[src/rtl/clock_divide_controller.sv]
// Runtime-programmable clock divider: 50% duty o_clock of 2N i_clock cycles with glitch-free ratio updates.
// Optional period counter output enabled by defining CLKDIV_PERIOD_COUNT_EN.
module clock_divide_controller #(
   parameter int unsigned COUNT_WIDTH         = 16,
   parameter int unsigned DEFAULT_HALF_PERIOD = 5
) (
   input  logic                   i_clock,
   input  logic                   i_reset_n,
   input  logic                   i_enable,
   input  logic                   i_cfg_valid,
   input  logic [COUNT_WIDTH-1:0] i_cfg_half_period,
   output logic                   o_cfg_ready,
   output logic                   o_cfg_err,
   output logic                   o_clock,
   output logic                   o_tick,
   output logic                   o_running
`ifdef CLKDIV_PERIOD_COUNT_EN
   ,
   output logic [15:0]            o_period_count
`endif
);

   localparam int unsigned PCNT_WIDTH = 16;

   typedef enum logic [1:0] {
      S_IDLE = 2'd0,
      S_HIGH = 2'd1,
      S_LOW  = 2'd2
   } state_t;

   state_t                 state;
   state_t                 state_next;
   logic [COUNT_WIDTH-1:0] cnt;
   logic [COUNT_WIDTH-1:0] cnt_next;
   logic [COUNT_WIDTH-1:0] active_n;
   logic [COUNT_WIDTH-1:0] active_n_next;
   logic [COUNT_WIDTH-1:0] pend_n;
   logic [COUNT_WIDTH-1:0] pend_n_next;
   logic                   pend_vld;
   logic                   pend_vld_next;

   logic phase_end_c;
   logic low_end_c;
   logic xfer_c;
   logic cfg_zero_c;

   logic clock_d;
   logic tick_d;
   logic running_d;
   logic ready_d;
   logic err_d;

   assign phase_end_c = (state != S_IDLE) && (cnt == (active_n - COUNT_WIDTH'(1)));
   assign low_end_c   = (state == S_LOW) && phase_end_c;
   assign xfer_c      = i_cfg_valid && o_cfg_ready;
   assign cfg_zero_c  = (i_cfg_half_period == '0);

   // State and datapath registers
   always_ff @(posedge i_clock or negedge i_reset_n) begin
      if (!i_reset_n) begin
         state    <= S_IDLE;
         cnt      <= '0;
         active_n <= COUNT_WIDTH'(DEFAULT_HALF_PERIOD);
         pend_n   <= '0;
         pend_vld <= 1'b0;
      end else begin
         state    <= state_next;
         cnt      <= cnt_next;
         active_n <= active_n_next;
         pend_n   <= pend_n_next;
         pend_vld <= pend_vld_next;
      end
   end

   // Next-state, phase counter and config staging
   always_comb begin
      state_next    = state;
      cnt_next      = cnt;
      active_n_next = active_n;
      pend_n_next   = pend_n;
      pend_vld_next = pend_vld;

      case (state)
         S_IDLE: begin
            cnt_next = '0;
            if (i_enable) state_next = S_HIGH;
         end
         S_HIGH: begin
            if (phase_end_c) begin
               cnt_next   = '0;
               state_next = S_LOW;
            end else begin
               cnt_next = cnt + COUNT_WIDTH'(1);
            end
         end
         S_LOW: begin
            if (phase_end_c) begin
               cnt_next   = '0;
               state_next = i_enable ? S_HIGH : S_IDLE;
            end else begin
               cnt_next = cnt + COUNT_WIDTH'(1);
            end
         end
         default: begin
            cnt_next   = '0;
            state_next = S_IDLE;
         end
      endcase

      // Pending ratio lands on the period boundary before any same-edge transfer is staged
      if (low_end_c && pend_vld) begin
         active_n_next = pend_n;
         pend_vld_next = 1'b0;
      end
      if (xfer_c && !cfg_zero_c) begin
         if (state == S_IDLE) begin
            active_n_next = i_cfg_half_period;
         end else begin
            pend_n_next   = i_cfg_half_period;
            pend_vld_next = 1'b1;
         end
      end
   end

   // Output decode from the upcoming state so every output is a flop
   always_comb begin
      clock_d   = 1'b0;
      tick_d    = 1'b0;
      running_d = 1'b0;
      ready_d   = 1'b1;
      err_d     = 1'b0;

      clock_d   = (state_next == S_HIGH);
      tick_d    = (state_next == S_HIGH) && (state != S_HIGH);
      running_d = (state_next != S_IDLE);
      ready_d   = !pend_vld_next;
      err_d     = xfer_c && cfg_zero_c;
   end

   always_ff @(posedge i_clock or negedge i_reset_n) begin
      if (!i_reset_n) begin
         o_clock     <= 1'b0;
         o_tick      <= 1'b0;
         o_running   <= 1'b0;
         o_cfg_ready <= 1'b1;
         o_cfg_err   <= 1'b0;
      end else begin
         o_clock     <= clock_d;
         o_tick      <= tick_d;
         o_running   <= running_d;
         o_cfg_ready <= ready_d;
         o_cfg_err   <= err_d;
      end
   end

`ifdef CLKDIV_PERIOD_COUNT_EN
   // Completed periods, counted at each end of LOW; wraps naturally
   always_ff @(posedge i_clock or negedge i_reset_n) begin
      if (!i_reset_n) begin
         o_period_count <= '0;
      end else if (low_end_c) begin
         o_period_count <= o_period_count + PCNT_WIDTH'(1);
      end
   end
`endif

endmodule

[config.mk]
export PLATFORM = ihp-sg13g2
export DESIGN_NAME = clock_divide_controller
export DESIGN_NICKNAME = d
export VERILOG_FILES = /design/src/rtl/clock_divide_controller.sv
export SDC_FILE = /design/constraint.sdc
export NUM_CORES = 1
export LEC_CHECK = 0
export BUFFER_PORTS_ARGS = -buffer_cell sg13g2_buf_2
export CAP_MARGIN = 20
export CORE_ASPECT_RATIO = 1.4
export CORE_MARGIN = 22
export CORE_UTILIZATION = 40
export DETAILED_ROUTE_END_ITERATION = 16
export GPL_TIMING_DRIVEN = 0
export PLACE_DENSITY = 0.59
export SLEW_MARGIN = 20
export SYNTH_ARGS = -nofsm -noshare
export SYNTH_HDL_FRONTEND = slang
export SYNTH_SLANG_ARGS = --single-unit
[constraint.sdc]
create_clock -name i_clock -period 2.1 [get_ports i_clock]
set_input_delay 0.21 -clock i_clock [delete_from_list [all_inputs] [get_ports i_clock]]
set_output_delay 0.21 -clock i_clock [all_outputs]
set_load 0.01 [all_outputs]
==> metrics.csv, run 1 <==
metric,value,unit
global-route wire length before repair,16.84,mm
Max Fanout on Critical Path,8,
clk slew on worst S/H paths,0.03,ns
largest stage delay on the critical path,0.30,ns
crit path DAT,2.03,ns
outcome,"finished, final reports clean",
drt wl/cell,27.18,µm
Top delay family on crit path,simple AND/OR/NAND/NOR gates,
Post-CTS Hold Buffers,0,
antenna violations before repair,0,
synth top area cells,"dfrbpq_1 47%, mux2_1 7.0%, and3_1 4.2%",
Fmax,508.4,MHz
min cycle time layout,1.967,ns
routed via count,2592,
Post-route DRC,0,
vias in the first global route,2643,
"Slew Viols, Final",0,
gr usage total,5.659,%
Mapped Cells,332,
warning count from the yosys run,1,
drt total wl,10.63,mm
Synth Area per Inst,17.25,µm²
DR WL Metal3,3.966,mm
Iter 0 DRT Violations,154,
Synth cell types,29,
Pleak,508.0,nW
HPWL after detailed placement,8.624,mm
count of state elements after synthesis,55,
CTS tree,done,
setup TNS,0,ns
RSZ-0062 raised after global routing,no,
P&R area growth vs syn,11.09,%
worst relative slew slack,86.41,%
Clock H-tree levels,3,
Setup Skew,0.001826,ns
# setup viols final,0,
CP endpoint kind,flop,
placed inst area,6111,µm²
max-cap violations,0,
# diodes,0,
CP required,2.16,ns
Yosys top cell area share,47.05,%
CTS Sinks,55,
post-synth net total,352,
CTS Buffer Depth,2,
vias per cell,6.629,
area of the mapped netlist,5726,µm²
post-route cell area,6361,µm²
global placer's final weighted congestion,0.4923,
height of the die,185.6,µm
std cell rows,37,
PD cells,439.2,nW/µm²
Worst-Skew Late Latency,0.18,ns
pin count of the biggest net entering global routing,9,
port bufs,24,
final core utilization,45.12,%
startpoint types,flop,
sequential fraction of the synthesis area,47.05,%
top_reg_cell synth,dfrbpq_1,
VDD IR max,2843,µV
slew of the pin with the lowest slew margin,0.3407,ns
max-fanout violation count,0,
critical path class,flop to flop,
number of CTS-inserted buffers,9,
Die Wd,145.1,µm
initial core utilization,40.62,%
cells along the critical path,or4_1 > nor4_2 > mux2_1 > and3_2 > nor4_2 > buf_1 > buf_1 > and3_1 > or3_1,
core area,14100,µm²
"slowest stage cell, crit path",or4_1,
clock tree root buffer cell,buf_8,
dominant cell type by area after synthesis,dfrbpq_1,
Hold Fails Final Rpt,0,
nets,412,
CP bufs+invs,2,
Post-DRT Antenna Nets,0,
well tap count,0,
Hold Path Class,input port to flop,
Die ar.,26930,µm²
routed length on Metal4,551,µm
share of cells above drive strength 1,11.25,%
GRT overflow,0,
final worst-path cycle share,93.67,%
DR pass1 iterations,4,
hold_ws,0.2436,ns
# IOs,25,
Metal2 WL,6.110,mm
==> what timing repair did <==
item,in CTS,in global routing
setup buffers,0,2
endpoints found under the setup margin,0,21
gates resized for setup,0,6
==> area by class of cell <==
cell class / count / area, µm²
Sequential cell: 55 / 2694
Clock buffer: 9 / 212.3
Timing Repair Buffer: 49 / 404.6
Fill cell: 868 / 7737
Multi-Input combinational cell: 243 / 2825
Clock inverter: 1 / 5.443
Inverter: 18 / 97.98
Buffer: 16 / 121.6
==> kinds of logic (layout without fill, tap and decap cells) <==
logic type,after synthesis,after routing,synth area share (%)
and+or+nand+nor,163,163,29.09
muxes,22,22,6.971
buffers and inverters,34,93,3.802
DFF,55,55,47.05
xor gates and xnor gates,24,24,6.084
AOI/OAI and AO/OA,34,34,7.002
==> worst paths after layout <==
check	slack [ns]	from	to	cells after the start
max in group asynchronous	1.16	i_reset_n	active_n[2]	4
hold reg to reg	0.32	pend_n[5]	pend_n[5]	1
hold / removal	0.24	i_cfg_half_period[13]	pend_n[13]	2
setup reg to reg	0.13	active_n[4]	active_n[11]	9
min in group asynchronous	0.36	i_reset_n	pend_n[2]	2
setup / recovery	0.13	active_n[4]	active_n[11]	9
==> Yosys cell counts (9+ instances only) <==
library cell / number
a221oi_1: 16
and2_1: 23
and3_1: 19
buf_1: 14
dfrbpq_1: 55
inv_1: 18
mux2_1: 22
nand2_1: 16
nor2_1: 22
nor2b_1: 9
o21ai_1: 9
or3_1: 17
xnor2_1: 11
xor2_1: 13
==> layer usage <==
layer   GRT usage (%)  part of all wire, %
Metal5              0                    0
Metal4        0.08795                  5.2
Metal3          7.408                   37
Metal2          16.43                   57
==> per-stage QoR <==
stage | std cells | worst slack (ns) | total power (W)
after floorplan | 332 | 0.4808 | 0.002111
after global placement | 356 | 0.1444 | 0.002217
after detailed placement | 379 | 0.0009854 | 0.002239
after CTS | 389 | 0.02103 | 0.002808
after global routing | 391 | 0.004654 | 0.002917
final | 391 | 0.1329 | 0.002794
==> cell usage in the layout (no fill, tap or decap), drive strengths merged <==
cell	n
or4	7
nand3	7
dfrbpq	55
a21oi	7
and2	23
nand3b	5
or3	17
and4	3
a21o	1
o21ai	9
and3	20
nor2	22
nor3	7
nand4	6
nor4	9
xnor2	11
or2	6
a22oi	1
xor2	13
nand2	16
nand2b	6
nor2b	9
inv	19
mux2	22
buf	74
a221oi	16
==> sequential cells by signal, summed over array words and instances (netlist names) <==
name	flops
o_tick	1
o_cfg_ready	1
active_n	16
o_running	1
pend_vld	1
o_cfg_err	1
cnt	16
state	2
pend_n	16
==> worst reg2reg max path, delay by kind of cell, from the launching register on <==
kind / cells / stage delay [ns]
buf+inv: 2 / 0.32
flops: 1 / 0.22
mux: 1 / 0.22
simple gates: 6 / 1.10
==> where the power goes <==
part,total (W),switching (W),internal (W)
Sequential,0.00182,0.000113,0.00170
Clock,0.000563,0.000246,0.000317
Combinational,0.000414,0.000186,0.000228
Total,0.00279,0.000545,0.00225
Power figures use the tool's default switching activity.
==> run 2, diff against run 1 <==
--- a/config.mk
+++ b/config.mk
@@ -12,7 +12,7 @@
 export CORE_UTILIZATION = 40
 export DETAILED_ROUTE_END_ITERATION = 16
 export GPL_TIMING_DRIVEN = 0
-export PLACE_DENSITY = 0.59
+export PLACE_DENSITY = 0.61
 export SLEW_MARGIN = 20
 export SYNTH_ARGS = -nofsm -noshare
 export SYNTH_HDL_FRONTEND = slang
==> constraint.sdc (replaced) <==
create_clock -name i_clock -period 1.8 [get_ports i_clock]
set_input_delay 0.18 -clock i_clock [delete_from_list [all_inputs] [get_ports i_clock]]
set_output_delay 0.18 -clock i_clock [all_outputs]
set_load 0.01 [all_outputs]
==> metrics.csv, run 2 (synthesized netlist as in run 1, its figures left out) <==
metric,value,unit
core area,14100,µm²
max-fanout violation count,0,
max layer used,Metal4,
Pleak,496.9,nW
HPWL after detailed placement,8.601,mm
initial core utilization,40.62,%
DR pass1 iterations,4,
routed length on Metal4,373,µm
final worst-path cycle share,101.5,%
Die Wd,145.1,µm
post-route cell area,6621,µm²
final setup margin,-0.02766,ns
CP dominant cell by count,nor4_2,
most frequent cells in the layout,"48 x dfrbpq_1, 43 x buf_1, 33 x buf_2",
Worst-Skew Late Latency,0.18,ns
well tap count,0,
DR WL Metal3,4.082,mm
drt total wl,11.08,mm
"slowest stage cell, crit path",or4_1,
Hold Fails Final Rpt,0,
min cycle time layout,1.828,ns
share of cells above drive strength 1,15.40,%
startpoint types,flop,
drt wl/cell,27.09,µm
routed via count,2657,
height of the die,185.6,µm
number of CTS-inserted buffers,9,
CP bufs+invs,2,
# setup viols final,9,
PD cells,497.9,nW/µm²
port bufs,24,
crit path DAT,1.89,ns
slew of the pin with the lowest slew margin,0.3352,ns
CP endpoint kind,flop,
Placed Cells,380,
# IOs,25,
CP required,1.86,ns
GRT overflow,0,
global placer's final weighted congestion,0.4960,
CTS Buffer Depth,2,
Setup Skew,0.002328,ns
Hold Path Class,input port to flop,
failing checks,setup timing,
VDD IR max,6834,µV
pin count of the biggest net entering global routing,9,
vias per cell,6.496,
global-route wire length before repair,17.53,mm
RSZ-0062 raised after global routing,yes,
clk slew on worst S/H paths,0.03,ns
Top delay family on crit path,simple AND/OR/NAND/NOR gates,
outcome,"finished, violations left",
max-cap violations,0,
worst relative slew slack,86.63,%
"commonest non-fill, non-tap cell in the layout",dfrbpq_1,
# diodes,0,
Metal2 WL,6.625,mm
Iter 0 DRT Violations,153,
"Slew Viols, Final",0,
nets,430,
fin cells,409,
antenna violations before repair,0,
CTS Sinks,55,
clock tree root buffer cell,buf_8,
Die ar.,26930,µm²
cells along the critical path,or4_1 > nor4_2 > mux2_1 > and3_2 > nor4_2 > buf_2 > buf_8 > a221oi_1 > or3_1,
P&R area growth vs syn,15.62,%
Max Fanout on Critical Path,8,
Post-DRT Antenna Nets,0,
gr usage total,5.846,%
std cell rows,37,
Fmax,547.1,MHz
critical path class,flop to flop,
largest registers,"active_n: 16 flops, cnt: 16 flops, pend_n: 16 flops",
power consumption,0.003297,W
Clock H-tree levels,3,
largest stage delay on the critical path,0.28,ns
CTS tree,done,
placed inst area,6118,µm²
vias in the first global route,2701,
Post-route DRC,0,
==> run 2: changes by cell type in the layout (fill, tap and decap cells not counted) <==
cell / delta
nand2_2: +1
buf_8: +5
dfrbpq_2: +7
buf_4: +2
buf_1: +8
nor4_1: -1
buf_2: +3
nor4_2: +1
dfrbpq_1: -7
nand2_1: -1
==> run 2: metal layers <==
| layer | vias up | track usage (%) |
|---|---|---|
| Metal1 | 1379 | - |
| Metal4 | 0 | 0 |
| Metal2 | 1230 | 17.24 |
| Metal5 | - | 0 |
| Metal3 | 48 | 7.525 |
==> run 2: power by group <==
group	total, W	switching (W)	internal [W]
clock	0.000668	0.000298	0.000370
sequential	0.00213	0.000137	0.00199
combinational	0.000498	0.000224	0.000273
total	0.00330	0.000660	0.00264
==> run 2: path summary, 6_finish.rpt <==
path / slack [ns] / start / to / cells past startpoint
hold reg to reg: 0.32 / pend_n[10] / pend_n[10] / 1
hold / removal: 0.21 / i_cfg_half_period[15] / pend_n[15] / 2
max in group asynchronous: 1.03 / i_reset_n / cnt[14] / 4
min in group asynchronous: 0.45 / i_reset_n / pend_n[2] / 3
setup / recovery: -0.03 / active_n[3] / active_n[5] / 9
setup reg to reg: -0.03 / active_n[3] / active_n[5] / 9
==> run 2: worst reg2reg max path, stage delays in order (launching register included) <==
cell,delay (ns)
dfrbpq_2,0.20
or4_1,0.28
nor4_2,0.24
mux2_1,0.22
and3_2,0.13
nor4_2,0.18
buf_2,0.15
buf_8,0.09
a221oi_1,0.07
or3_1,0.15
==> run 2: cell type report <==
class,instances,area [µm²]
repair buffers,67,631.4
fillers,867,7477
inverters,18,97.98
multi-input cells,243,2840
clock buffers,9,212.3
clock inverters,1,5.443
plain buffers,16,127.0
flip-flops and latches,55,2707
==> run 2: what timing repair did <==
item	4_1_cts	5_1_grt
resized for setup	21	14
pin swaps	6	10
endpoints found under the setup margin	35	42
setup buffers	12	7
hold buffers	0	0
==> run 2: through the flow <==
step | hold WS, ns | setup TNS [ns] | worst slack [ns] | utilization (%)
finish | 0.2107 | -0.1433 | -0.02766 | 46.96
global route | 0.1970 | -1.910 | -0.1411 | 46.96
CTS | 0.1975 | 0 | 0.0008804 | 46.14
detailed placement | 0.3095 | -7.763 | -0.2890 | 43.40
global placement | 0.3074 | -3.555 | -0.1537 | 42.16
floorplan | 0.2770 | 0 | 0.1808 | -
